--- src/rtl/pipe_stage_reg.sv ---
// Pipeline stage register with valid/ready handshake, hazard stall, flush-to-bubble.
// Define PIPE_STAGE_REG_SKID_EN to add a skid entry that cuts the out_ready -> in_ready path.
module pipe_stage_reg #(
   parameter int unsigned      WIDTH  = 64,
   parameter logic [WIDTH-1:0] BUBBLE = {WIDTH{1'b0}}
) (
   input  logic             clk,
   input  logic             rst,
   input  logic             in_valid,
   output logic             in_ready,
   input  logic [WIDTH-1:0] in_data,
   input  logic             stall_i,
   input  logic             flush_i,
   output logic             out_valid,
   input  logic             out_ready,
   output logic [WIDTH-1:0] out_data,
   output logic [1:0]       count_o
);

   typedef enum logic [1:0] {
      EMPTY = 2'd0,
      ONE   = 2'd1,
      FULL  = 2'd2
   } state_t;

   state_t           state, state_nxt;
   logic [WIDTH-1:0] main_q, main_nxt;
   logic             in_fire;
   logic             out_fire;

   assign out_valid = (state != EMPTY);
   assign out_data  = out_valid ? main_q : BUBBLE;
   assign count_o   = state;
   assign in_fire   = in_valid & in_ready;
   assign out_fire  = out_valid & out_ready & ~stall_i & ~flush_i;

`ifdef PIPE_STAGE_REG_SKID_EN
   logic [WIDTH-1:0] skid_q, skid_nxt;

   // The skid entry absorbs the word in flight, so out_ready never reaches in_ready.
   assign in_ready = ~rst & ~stall_i & ~flush_i & (state != FULL);

   always_comb begin
      // NOTE: every comb output gets a default first, so no path leaves it unassigned (no latch).
      state_nxt = state;
      main_nxt  = main_q;
      skid_nxt  = skid_q;
      if (flush_i) begin
         state_nxt = EMPTY;
         main_nxt  = BUBBLE;
         skid_nxt  = BUBBLE;
      end else if (!stall_i) begin
         case (state)
            EMPTY: begin
               if (in_fire) begin
                  state_nxt = ONE;
                  main_nxt  = in_data;
               end
            end
            ONE: begin
               if (in_fire && out_fire) begin
                  main_nxt = in_data;
               end else if (in_fire) begin
                  state_nxt = FULL;
                  skid_nxt  = in_data;
               end else if (out_fire) begin
                  state_nxt = EMPTY;
               end
            end
            FULL: begin
               if (out_fire) begin
                  state_nxt = ONE;
                  main_nxt  = skid_q;
               end
            end
            default: state_nxt = EMPTY;
         endcase
      end
   end

   always_ff @(posedge clk or posedge rst) begin
      if (rst) skid_q <= BUBBLE;
      else     skid_q <= skid_nxt;
   end
`else
   // Single entry: a held word can only be replaced when it leaves this same cycle.
   assign in_ready = ~rst & ~stall_i & ~flush_i & (~out_valid | out_ready);

   always_comb begin
      state_nxt = state;
      main_nxt  = main_q;
      if (flush_i) begin
         state_nxt = EMPTY;
         main_nxt  = BUBBLE;
      end else if (!stall_i) begin
         case (state)
            EMPTY: begin
               if (in_fire) begin
                  state_nxt = ONE;
                  main_nxt  = in_data;
               end
            end
            ONE: begin
               if (in_fire) begin
                  main_nxt = in_data;
               end else if (out_fire) begin
                  state_nxt = EMPTY;
               end
            end
            default: state_nxt = EMPTY;
         endcase
      end
   end
`endif

   always_ff @(posedge clk or posedge rst) begin
      // NOTE: non-blocking assignments on all state so every register samples pre-edge values.
      if (rst) begin
         state  <= EMPTY;
         // NOTE: the payload is reset too, so a dropped stream never leaves stale data behind.
         main_q <= BUBBLE;
      end else begin
         state  <= state_nxt;
         main_q <= main_nxt;
      end
   end

endmodule
--- config.mk ---
export PLATFORM = asap7
export DESIGN_NAME = pipe_stage_reg
export DESIGN_NICKNAME = d
export VERILOG_FILES = /design/src/rtl/pipe_stage_reg.sv
export SDC_FILE = /design/constraint.sdc
export NUM_CORES = 1
export LEC_CHECK = 0
export ABC_AREA = 1
export BUFFER_PORTS_ARGS = -buffer_cell BUFx3_ASAP7_75t_R
export CAP_MARGIN = 5
export CORE_MARGIN = 1
export CORE_UTILIZATION = 43
export CORNER = BC
export CTS_BUF_LIST = BUFx16f_ASAP7_75t_R
export DETAILED_ROUTE_END_ITERATION = 6
export GPL_TIMING_DRIVEN = 0
export PLACE_DENSITY = 0.7
export REMOVE_ABC_BUFFERS = 1
export SETUP_SLACK_MARGIN = 40.0
export SLEW_MARGIN = 20
export SYNTH_ARGS = -nofsm -noshare
export SYNTH_HDL_FRONTEND = slang
export SYNTH_SLANG_ARGS = --single-unit
--- constraint.sdc ---
# times in ps, capacitances in fF
create_clock -name clk -period 340 [get_ports clk]
set_input_delay 34 -clock clk [delete_from_list [all_inputs] [get_ports clk]]
set_output_delay 34 -clock clk [all_outputs]
set_load 1 [all_outputs]
==> results by stage, run 1 <==
Worst setup path:
- The element type at the critical path start is a flop.
- Data on the critical path arrives at its endpoint at 230 ps.
- For this run, the slowest stage of the critical path takes between 70 and 80 ps.
- The critical path starts at count_o[0].
- The critical register-to-register path endpoint is main_q[7].
- The worst-case register-to-register setup slack is 96 ps.
- The worst setup path is captured at an output port.
- The worst-path cell with the longest stage delay is DFFASRHQNx1_ASAP7_75t_R.
- The critical register-to-register path startpoint is count_o[0].
- The number of cell instances on the worst register-to-register path is 6.
- Walking the worst path, the cells encountered are OAI21x1 -> NOR2x2 -> BUFx16f -> BUFx3.
- The worst path required time is 306 ps.
- The critical path is of the reg2out type.
- The biggest fanout along the worst timing path is 17.

Logic synthesis:
- The total of warnings raised by yosys is 1.
- Summing every instance area after synthesis gives between 50 and 60 um2.
- The synthesized instance count is approximately 310.
- The mean instance size in the synthesized netlist is 0.171 um2.
- The sequential share of the synthesized area is 47.0%.
- The flop and latch count out of synthesis is 65.
- In this run, distinct cell masters in the synthesized netlist total 16.

CTS:
- TritonCTS built the clock tree.
- The post-CTS resize count is 0.
- After clock tree synthesis, the clock-pin slew on the worst setup and hold paths is about 7.5 ps.
- The number of hold buffers added after cts is 0.
- The deepest level of the CTS H-tree is 3.
- The number of sinks on the clock net is 65.
- The maximum root-to-sink buffer count is 2.
- The TritonCTS buffer count is 9.
- The root buffer selected by CTS is BUFx16f_ASAP7_75t_R.
- After clock tree synthesis, the setup repair step added 0 buffers.
- The clock reaches the later pin of the worst-skew pair after 36 ps.

STA:
- The pin slew with the least headroom to its limit is 77.1 ps.
- The post-route clock skew is approximately 2.0 ps.
- Setup repair after global routing left no endpoint under its margin.
- Setup violations remaining at the end of the flow were counted as 0.
- The shortest clock period the worst path allows after layout is 264 ps.
- The total count of max-transition violations in the final report is 0.
- The maximum achievable frequency is 3.79 GHz.
- The final hold slack is 10.1 ps.
- The worst slew margin relative to its limit is 75.9%.
- The period utilization is 77.6%.
- The final worst setup slack is approximately 76 ps.
- The number of hold violations in the final report is 0.
- Setup total negative slack on the finished layout was measured at 0 ps.

Floorplanning:
- In this run the standard cell core region covers between 100 and 150 um2.
- The initial core utilization is 44.1%.
- The cell row count is 40.
- From left edge to right edge, the die measures 13.0 um.
- The die covers 170 um2.
- The I/O pin count is ~140.
- The height of the die is between 10 and 15 um.

Cells and area:
- After routing the design area is ~74 um2.
- From synthesis to final layout, the design area changed by 41.2%.
- The net count of the finished layout is roughly 580.
- The repair_antennas step left the layout with diodes totalling 0.
- The leading cell type in the layout, fill and taps excluded is BUFx3_ASAP7_75t_R.
- The library cells used most frequently in the layout, excluding fill and tap cells, are BUFx3_ASAP7_75t_R (136), OAI21x1_ASAP7_75t_R (66), NOR2x1_ASAP7_75t_R (65), DFFASRHQNx1_ASAP7_75t_R (65), TIEHIx1_ASAP7_75t_R (65).
- Of the cells placed in the final design, the portion with a size suffix greater than 1 is 33.1%.

Pwr:
- In this run, the combinational gates consume 17.0% of the power.
- In this run the power spent charging and discharging nets is 0.199 mW.
- The analysis attributes to cell leakage a power of 39.6 nW.
- The peak supply drop is 0.00495 V.
- Of the total power, registers draw 28.9%.
- The switching fraction of total power is ~29%.
- Overall power consumption after layout is estimated at 0.677 mW.
- The power density normalized to cell area is 9150 nW/um2.
- The internal portion of total power is 0.478 mW.
- The clock share of power is 54.1%.

Drt:
- The number of antenna-violating nets in the routed design is 0.
- The first detailed-routing pass ran for 2 iterations.
- The routed design uses 491 um of M3 wire.
- The total vias in the final route is approximately 3,600.
- Detailed routing placed a total of ~120 um of wire on M4.
- The post-detailed-route wirelength per cell is 1.85 um.
- After detailed routing, the total wire length is between 1 and 1.5 mm.
- For this run, design rule violations remaining after detail routing come to 0.
- The iteration-0 DRC count of the detailed router is 150.
- In the routed layout, each cell is associated on average with a via count of 6.19.
- The routed length on M2 is 398 um.

Global routing:
- The final global-route overflow total is 0.
- The number of global-route vias before repair came to 3,661.
- The pin count of the biggest net entering global routing is 30.
- Across every metal layer, demand over resource in global routing totals slightly above 8%.
- The first-pass GRT wire length is 1.75 mm.

Run status:
- The flow ran to the end, and the final reports show no timing, DRC or antenna violations.

Job:
- The number of max-cap violations is 0.

Placed design:
- The count of input and output buffers is 136.
- The HPWL after detailed placement is 864 um.
- The congestion estimate from routability-driven global placement came to 0.531.
- The minimum setup slack after placement is between 100 and 150 ps.
- The area after detailed placement is 70.9 um2.

Min path:
- The type of the worst min-delay path is in2async.
## registers in the layout, indices dropped and copies added, names as in the netlist
register,cells
count_o,1
main_q,64
## power by group through the flow
stage | clock network (mW) | registers (mW) | logic [mW]
6_report | 0.366 | 0.196 | 0.115
5_1_grt | 0.380 | 0.196 | 0.120
4_1_cts | 0.369 | 0.196 | 0.116
3_5_place_dp | 0 | 0.198 | 0.116
3_3_place_gp | 0 | 0.205 | 0.0948
2_1_floorplan | 0 | 0.203 | 0.0471
## synth_stat cells, drive strengths merged
cell       instances  share of area (%)
BUF               31                5.8
NAND3             64                 20
NOR2              66                 11
TIELO              1              0.083
TIEHI              1              0.083
NAND2              4               0.67
DFFASRHQN         65                 47
INV                7               0.61
AOI21              1               0.22
AOI22              1               0.28
OAI21             66                 15
## critical path, delay by kind of cell, from the launching register on
kind            cells  cell delay [ps]
buf+inv             2               48
flops               1               71
compound gates      1               31
simple gates        1               37
## final cells by class
cell class	count	area [um2]
Multi-Input combinational cell	202	24.4
Inverter	7	0.335
Tap cell	80	2.33
Clock inverter	5	0.248
Timing Repair Buffer	154	16.3
Sequential cell	65	24.6
Fill cell	622	44.9
Clock buffer	9	2.89
Tie cell	66	2.89
## kinds of logic after synthesis
family                 Yosys count  synth area share (%)
AND/OR/NAND/NOR                134                  31.2
AO/OA/AOI/OAI                   68                  15.2
flip-flops                      65                  47.0
buffers and inverters           38                  6.45
other                            2                 0.167
## layer usage
layer / global-route usage (%) / up-vias / share of wire (%)
M7: 0 / - / 0
M6: 0 / 0 / 0
M5: 3.84 / 0 / 6.9
M4: 3.81 / 87 / 11
M3: 15.1 / 222 / 45
M2: 17.5 / 1984 / 37
M1: - / 1345 / -
## stage by stage
step | std cells | util [%]
after global placement | 556 | 55.8
after CTS | 588 | 62.3
after floorplan | 340 | -
after global routing | 588 | 62.3
final | 588 | 62.3
after detailed placement | 574 | 59.6
## how the worst max path moves through the flow
stage	endpoint	slack [ps]	depth (start not counted)
floorplan	main_q[0]	-256	4
global placement	main_q[11]	-348	4
detailed placement	main_q[4]	105	6
CTS	in_ready	77	4
global route	in_ready	71	4
finish	in_ready	76	4
(Power assumes the default switching activity.)
==> inputs of run 2 (changes only) <==
- PLACE_DENSITY: 0.7 -> 0.73
- clock period: 340 -> 233 ps (I/O delays scaled with it)
==> results by stage, run 2 (synthesis gave the netlist of run 1 again) <==
Cells and area:
- The share of post-route cells with drive strength above 1 was 41.0% (was 33.1%).
- The final antenna diode count is 0 (unchanged).
- The number of flip-flops under the largest register name is 64 (unchanged).
- The net count of the finished layout is 609 (was 575).
- The filler cell count in the final layout is 585 (was 622).
- The largest register by flop count is main_q (unchanged).
- The number of cells in the finished layout apart from fillers is 622 (was 588).
- Commonest cells after routing, fill and taps aside: BUFx3_ASAP7_75t_R (158), OAI21x1_ASAP7_75t_R (66), DFFASRHQNx1_ASAP7_75t_R (65), TIEHIx1_ASAP7_75t_R (65), NAND3x1_ASAP7_75t_R (58) (was BUFx3_ASAP7_75t_R (136), OAI21x1_ASAP7_75t_R (66), NOR2x1_ASAP7_75t_R (65), DFFASRHQNx1_ASAP7_75t_R (65), TIEHIx1_ASAP7_75t_R (65)).
- The area added between synthesis and finish is 53.5% (was 41.2%).
- The leading cell type in the layout, fill and taps excluded is BUFx3_ASAP7_75t_R (unchanged).
- The footprint of the flip-flops and latches is 24.6 um2 (unchanged).
- The final standard cell area without fillers is 80.5 um2 (was 74.1 um2).
- The area of the multi-input gates is 26.0 um2 (was 24.4 um2).

Drt:
- The number of iterations in the first detailed-routing pass is 3 (was 2).
- The number of remaining DRC errors came to 0 (unchanged).
- The total vias in the final route was 3,788 (was 3,638).
- The number of antenna-violating nets in the routed design came to 0 (unchanged).
- The total M4 wirelength after detailed routing is 144 um (was 122 um).
- The post-detailed-route wirelength per cell is 1.88 um (was 1.85 um).
- The routed wire length is 1.17 mm (was 1.09 mm).
- The iteration-0 DRC count of the detailed router is 72 (was 150).
- The number of vias per cell is 6.09 (was 6.19).
- The amount of wire on M3 after detailed routing came to 579 um (was 491 um).
- The routed length on M2 is 392 um (was 398 um).

STA:
- RSZ-0062 raised after global routing: true (was false).
- The shortest clock period the worst path allows after layout is 195 ps.
- The worst slew margin relative to its limit was 75.8% (was 75.9%).
- The final hold slack is 0.874 ps (was 10.1 ps).
- The total count of max-transition violations in the final report was 0 (unchanged).
- The setup-violating endpoint count in the final report came to 0 (unchanged).
- The final worst setup slack is 37.6 ps (was 76.2 ps).
- The post-route clock skew is 2.23 ps (was 1.99 ps).
- For this run, the top clock speed supported by timing is between 5 and 6 GHz.
- The final critical path takes up 83.9% of the cycle.
- The number of hold violations in the final report is 0 (unchanged).
- The pin slew with the least headroom to its limit is 77.5 ps (was 77.1 ps).

Worst setup path:
- The worst path required time is 210 ps (was 306 ps).
- The critical register-to-register path startpoint was count_o[0] (unchanged).
- The signal arrival time at the worst endpoint is 172 ps (was 230 ps).
- The element type at the critical path start was a flop (unchanged).
- The type of the worst setup path is reg2out (unchanged).
- The worst-case register-to-register setup slack came to 44 ps (was 96 ps).
- The capturing element of the worst setup path is out_data[36] (was in_ready).
- The critical register-to-register path endpoint was main_q[5] (was main_q[7]).
- The number of cell instances on the worst register-to-register path came to 9 (was 6).
- The biggest fanout along the worst timing path was 7 (was 17).
- The endpoint kind of the worst setup timing path was an output port (unchanged).
- The start point of the critical path is count_o[0] (unchanged).

Global routing:
- The final global-route overflow total is 0 (unchanged).
- The number of global-route vias before repair is 3,721 (was 3,661).
- The global router's overall resource usage was 8.30% (was 8.10%).
- The pin count of the biggest net entering global routing is 34 (was 30).
- The first-pass GRT wire length is 1.82 mm (was 1.75 mm).

CTS:
- The number of sinks on the clock net is 65 (unchanged).
- The maximum root-to-sink buffer count is 2 (unchanged).
- The TritonCTS buffer count is 9 (unchanged).
- The root buffer selected by CTS is BUFx16f_ASAP7_75t_R (unchanged).
- The deepest level of the CTS H-tree is 3 (unchanged).
- The CTS tree is done (unchanged).
- The clock edge transition at the registers on the reported setup and hold paths came to 9 ps (was 7 ps).
- The clock network latency to the later pin of the worst-skew pair was 36 ps (about the same).

Floorplanning:
- The initial core utilization is 44.1% (unchanged).
- The total die area is 170 um2 (unchanged).
- The core outline area is 119 um2 (unchanged).
- The I/O pin count was 138 (unchanged).
- The overall die width came to 13.0 um (unchanged).
- The cell row count was 40 (unchanged).
- The height of the die is 13.0 um (unchanged).

Placed design:
- The minimum setup slack after placement was -35.2 ps (was 105 ps).
- The count of input and output buffers is 136 (unchanged).
- The HPWL after detailed placement is 843 um (was 864 um).
- The area after detailed placement is 70.6 um2 (was 70.9 um2).
- The final weighted congestion of routability-driven global placement is 0.513 (was 0.531).
- The cell count after placement is 573 (was 574).

Pwr:
- The static power due to leakage came to 46.5 nW (was 39.6 nW).
- The peak supply drop is 0.00740 V (was 0.00495 V).
- The net switching power figure came to 0.307 mW (was 0.199 mW).
- The combinational share of power was 20.3% (was 17.0%).
- The power density normalized to cell area is 12,800 nW/um2 (was 9150 nW/um2).
- The switching fraction of total power came to 29.7% (was 29.4%).
- The clock share of power is 52.0% (was 54.1%).
- The internal portion of total power is 0.725 mW (was 0.478 mW).
- The portion of total power attributed to sequential cells is 27.7% (was 28.9%).

Run status:
- Status: completed (unchanged).

Job:
- The number of max-cap violations came to 0 (unchanged).

Min path:
- Counting instances, the worst hold path has a depth of 3.
- The type of the worst min-delay path is in2reg (was in2async).
-- run 2: changes by cell type in the layout (fill, tap and decap cells not counted), sizes merged --
cell  change
BUF      +34
-- run 2: power by group through the flow --
stage / sequential [mW] / clock, mW / combinational [mW]
CTS: 0.285 / 0.540 / 0.182
detailed placement: 0.290 / 0 / 0.166
global placement: 0.299 / 0 / 0.138
floorplan: 0.296 / 0 / 0.0687
finish: 0.286 / 0.536 / 0.209
global route: 0.287 / 0.553 / 0.217
-- run 2: metal layers --
metal / vias up / global-route usage [%]
M1: 1408 / -
M6: 0 / 0
M4: 75 / 3.95
M3: 263 / 15.8
M2: 2040 / 18.4
M5: 2 / 2.83
M7: - / 0
-- run 2: repair_timing --
| action | in CTS | in global routing |
|---|---|---|
| setup buffers | 13 | 15 |
| pin swaps | 2 | 5 |
| resized for setup | 10 | 36 |
| setup endpoints to repair | 124 | 84 |
| hold buffers | 0 | 1 |
| endpoints found under the hold margin | 0 | 1 |
| gates cloned | 1 | 5 |
-- run 2: final cells by class --
cell class              instances  share of cell area [%]
flip-flops and latches         65                    30.6
clock inverters                 5                   0.308
multi-input cells             202                    32.3
tie cells                      66                    3.58
repair buffers                188                    26.3
well taps                      80                    2.90
clock buffers                   9                    3.58
inverters                       7                   0.434
-- run 2: how the worst min path moves through the flow --
stage | from | end | slack [ps]
floorplan | in_valid | count_o[0] | 27
global placement | main_q[36] | main_q[36] | 38
detailed placement | main_q[15] | main_q[15] | 38
CTS | in_data[17] | main_q[17] | 0.8
global route | in_data[35] | main_q[35] | 1
finish | in_data[59] | main_q[59] | 0.9
-- run 2: metrics by stage --
stage          power (mW)  setup TNS [ps]  util (%)
6_report             1.03               0      67.7
5_1_grt              1.06               0      67.7
4_1_cts              1.01               0      63.8
3_5_place_dp        0.456            -977      59.4
3_3_place_gp        0.436          -37212      55.8
2_1_floorplan       0.365          -27683         -
-- run 2: worst max-delay path, stage by stage (launching register included) --
cell	delay, ps
DFFASRHQNx1_ASAP7_75t_R	46
BUFx3_ASAP7_75t_R	21
BUFx12f_ASAP7_75t_R	14
BUFx12f_ASAP7_75t_R	13
BUFx16f_ASAP7_75t_R	16
NOR2x1_ASAP7_75t_R	8
BUFx3_ASAP7_75t_R	14
==> inputs of run 3 (changes only) <==
- ABC_AREA: 1 -> 0
- PLACE_DENSITY: 0.73 -> 0.7
- clock period: 233 -> 190 ps (I/O delays scaled with it)
==> results by stage, run 3 <==
Placed design:
- The final weighted congestion of routability-driven global placement is 0.511 (was 0.513).
- The HPWL after detailed placement is 829 um (was 843 um).
- The count of input and output buffers is 136 (unchanged).
- The area after detailed placement is 70.2 um2 (was 70.6 um2).
- The cell count after placement is 627 (was 573).

Logic synthesis:
- The netlist area before placement is 55.1 um2 (was 52.5 um2).
- The share of synthesized registers carrying an async set or reset is 100% (unchanged).
- The mean instance size in the synthesized netlist is 0.142 um2 (was 0.171 um2).
- The most area-hungry cell type in the Yosys netlist is DFFASRHQNx1_ASAP7_75t_R (unchanged).
- The adder-cell share of the synthesized area is 0% (unchanged).
- The xor/xnor share of the synthesized area is 0% (unchanged).
- The proportion of netlist area held by the largest area contributor is 44.7% (was 47.0%).
- Top area cells in the synthesized netlist: DFFASRHQNx1_ASAP7_75t_R (45%), NOR2x1_ASAP7_75t_R (20%), OR5x1_ASAP7_75t_R (14%) (was DFFASRHQNx1_ASAP7_75t_R (47%), NAND3x1_ASAP7_75t_R (20%), OAI21x1_ASAP7_75t_R (15%)).
- The number of library cell types mapped by synthesis is 15 (was 16).
- The sequential share of the synthesized area came to 44.7% (was 47.0%).
- The total of warnings raised by yosys is 1 (unchanged).
- The post-synthesis compound-gate area fraction is 12.1% (was 15.2%).
- The dominant combinational cell family by area after synthesis is simple AND/OR/NAND/NOR gates (unchanged).
- The flop and latch count out of synthesis came to 65 (unchanged).
- The most common cell in the synthesized netlist is NOR2x1_ASAP7_75t_R.
- The fraction of the mapped netlist area in simple logic gates is 35.2% (was 31.2%).
- The synthesized instance count is 387 (was 307).
- List of most frequent post-synthesis cells: NOR2x1_ASAP7_75t_R (129), DFFASRHQNx1_ASAP7_75t_R (65), OA21x2_ASAP7_75t_R (64), OR5x1_ASAP7_75t_R (64), BUFx2_ASAP7_75t_R (37) (was NOR2x1_ASAP7_75t_R (66), OAI21x1_ASAP7_75t_R (66), DFFASRHQNx1_ASAP7_75t_R (65)).
- The most frequently used flop master after synthesis is DFFASRHQNx1_ASAP7_75t_R (unchanged).

Global routing:
- The number of global-route vias before repair is 4,760 (was 3,721).
- The global router's overall resource usage came to 11.5% (was 8.30%).
- The pin count of the biggest net entering global routing is 69 (was 34).
- The first-pass GRT wire length is 2.58 mm (was 1.82 mm).
- The final global-route overflow total came to 0 (unchanged).

Cells and area:
- The net count of the finished layout is 674 (was 609).
- The final standard cell area without fillers is 83.8 um2 (was 80.5 um2).
- The final antenna diode count is 0 (unchanged).
- The largest register by flop count was main_q (unchanged).
- Commonest cells after routing, fill and taps aside: BUFx3_ASAP7_75t_R (142), NOR2x1_ASAP7_75t_R (100), DFFASRHQNx1_ASAP7_75t_R (65), TIEHIx1_ASAP7_75t_R (65) (was BUFx3_ASAP7_75t_R (158), OAI21x1_ASAP7_75t_R (66), DFFASRHQNx1_ASAP7_75t_R (65), TIEHIx1_ASAP7_75t_R (65), NAND3x1_ASAP7_75t_R (58)).
- The leading cell type in the layout, fill and taps excluded was BUFx3_ASAP7_75t_R (unchanged).
- The share of post-route cells with drive strength above 1 is 50.7% (was 41.0%).
- The number of cells in the finished layout apart from fillers is 691 (was 622).
- The number of flip-flops under the largest register name is 64 (unchanged).
- The area added between synthesis and finish is 52.0% (was 53.5%).

Floorplanning:
- The initial core utilization is 44.1% (about the same).
- The total die area is 177 um2 (was 170 um2).
- The cell row count was 41 (was 40).
- The height of the die is 13.3 um (was 13.0 um).
- The core outline area was 125 um2 (was 119 um2).
- The overall die width was 13.3 um (was 13.0 um).
- The I/O pin count is 138 (unchanged).

Drt:
- The number of antenna-violating nets in the routed design is 0 (unchanged).
- The routed wire length was 1.67 mm (was 1.17 mm).
- The number of iterations in the first detailed-routing pass is 2 (was 3).
- The post-detailed-route wirelength per cell is 2.41 um (was 1.88 um).
- The number of remaining DRC errors came to 0 (unchanged).
- The iteration-0 DRC count of the detailed router is 106 (was 72).
- The number of vias per cell is 7.33 (was 6.09).
- The total vias in the final route is 5,066 (was 3,788).

Job:
- The number of max-cap violations is 0 (unchanged).

STA:
- RSZ-0062 raised after global routing: true (unchanged).
- The total count of max-transition violations in the final report is 0 (unchanged).
- The period utilization is 96.9%.
- The post-route clock skew is 2.32 ps (was 2.23 ps).
- The setup-violating endpoint count in the final report is 0 (unchanged).
- The maximum achievable frequency is 5.43 GHz.
- The pin slew with the least headroom to its limit came to 154 ps (was 77.5 ps).
- The setup total negative slack came to 0 ps (unchanged).
- The worst slew margin relative to its limit is 51.8% (was 75.8%).
- The number of hold violations in the final report is 0 (unchanged).
- The smallest clock period supported by the final layout is computed as about 180 ps.

CTS:
- The root buffer selected by CTS is BUFx16f_ASAP7_75t_R (unchanged).
- The clock edge transition at the registers on the reported setup and hold paths is 10 ps (was 9 ps).
- The TritonCTS buffer count came to 9 (unchanged).
- The deepest level of the CTS H-tree came to 3 (unchanged).
- The number of sinks on the clock net was 65 (unchanged).
- The CTS tree is done (unchanged).
- The clock network latency to the later pin of the worst-skew pair is 36 ps (about the same).
- The maximum root-to-sink buffer count is 2 (unchanged).

Worst setup path:
- The worst-path cell with the longest stage delay was DFFASRHQNx1_ASAP7_75t_R (unchanged).
- The endpoint kind of the worst setup timing path is an output port (unchanged).
- The element type at the critical path start is a flop (unchanged).
- The worst path required time is 171 ps (was 210 ps).
- Cells along the critical path: BUFx6f -> BUFx16f -> BUFx12f -> NOR2x1 -> BUFx3 (was BUFx3 -> BUFx12f -> BUFx12f -> BUFx16f -> NOR2x1 -> BUFx3).
- The signal arrival time at the worst endpoint is 165 ps (was 172 ps).
- The type of the worst setup path was reg2out (unchanged).
- The biggest fanout along the worst timing path is 7 (unchanged).
- The highest cell delay on the worst timing path is 48 ps (was 46 ps).

Run status:
- Status: completed (unchanged).

Min path:
- The type of the worst min-delay path is in2async (was in2reg).

Pwr:
- The peak supply drop is 0.00951 V (was 0.00740 V).
- The power density normalized to cell area is 16,100 nW/um2 (was 12,800 nW/um2).
- The static power due to leakage is 51.1 nW (was 46.5 nW).
run 3: cell count changes in the layout (fill, tap and decap cells not counted), moves of 4 or more:
cell / change
BUFx16f_ASAP7_75t_R: -6
AND5x2_ASAP7_75t_R: +6
OAI21x1_ASAP7_75t_R: -66
NAND3x1_ASAP7_75t_R: -58
BUFx6f_ASAP7_75t_R: +16
NAND3x2_ASAP7_75t_R: -6
BUFx3_ASAP7_75t_R: -16
OR5x1_ASAP7_75t_R: +64
NOR2x2_ASAP7_75t_R: +16
INVx2_ASAP7_75t_R: +6
OA21x2_ASAP7_75t_R: +64
NAND2x1_ASAP7_75t_R: -4
INVx1_ASAP7_75t_R: -4
NOR2x1_ASAP7_75t_R: +49
run 3: what timing repair did:
action | in CTS | in global routing
hold buffers | 1 | 0
endpoints found under the setup margin | 132 | 132
cloned | 19 | 0
pin swaps | 54 | 26
hold endpoints to repair | 7 | 0
setup buffers | 23 | 5
gates resized for setup | 85 | 19
run 3: critical path: cells and delay by family, from the launching register on:
family / cells / cell delay (ps)
buffers and inverters: 4 / 66
flip-flops: 1 / 48
AND/OR/NAND/NOR: 1 / 9
run 3: worst paths after layout:
kind                            slack (ps)  cells after the start      endpoint   startpoint
worst min-delay path                     4                      3    main_q[23]          rst
min in group clk                        17                      3    main_q[60]  in_data[60]
worst max-delay path                     6                      5  out_data[59]   count_o[0]
max in group asynchronous              138                      4    main_q[25]          rst
worst min register to register          57                      2    main_q[19]   main_q[19]
worst max register to register          17                      5    main_q[10]   count_o[0]
run 3: metrics by stage:
| step | total power [mW] | util [%] | hold WS, ps | setup WS, ps |
|---|---|---|---|---|
| floorplan | 0.510 | - | 28.0 | -310 |
| global placement | 0.602 | 54.6 | 52.8 | -442 |
| detailed placement | 0.614 | 56.2 | 28.3 | -93.0 |
| CTS | 1.34 | 65.9 | 3.54 | 8.92 |
| global route | 1.38 | 67.1 | 2.62 | 1.78 |
| finish | 1.35 | 67.1 | 4.03 | 5.86 |
run 3: where the power goes:
| group | internal (mW) | switching [mW] |
|---|---|---|
| clock network | 0.439 | 0.235 |
| logic | 0.139 | 0.135 |
| registers | 0.366 | 0.0336 |
run 3: per-layer routing:
| metal | share of wire, % | global-route usage (%) | wire length (um) |
|---|---|---|---|
| M2 | 34 | 26.3 | 575 |
| M3 | 49 | 22.7 | 819 |
| M4 | 12 | 3.67 | 208 |
| M5 | 3.8 | 3.76 | 64 |
| M6 | 0 | 0 | 0 |
| M7 | 0 | 0 | 0 |
run 3: layout make-up:
| cell class | count | area [um2] |
|---|---|---|
| fill | 659 | 41.2 |
| multi-input combinational | 272 | 29.9 |
| tap | 82 | 2.39 |
| clock inverter | 7 | 0.379 |
| clock buffer | 9 | 2.89 |
| timing repair buffer | 183 | 20.3 |
| inverter | 7 | 0.423 |
| sequential | 65 | 24.6 |
| tie | 66 | 2.89 |
run 3: cell families after synthesis:
logic type,after synthesis
AO/OA/AOI/OAI,65
buffers and inverters,57
flip-flops,65
other,2
AND/OR/NAND/NOR,198
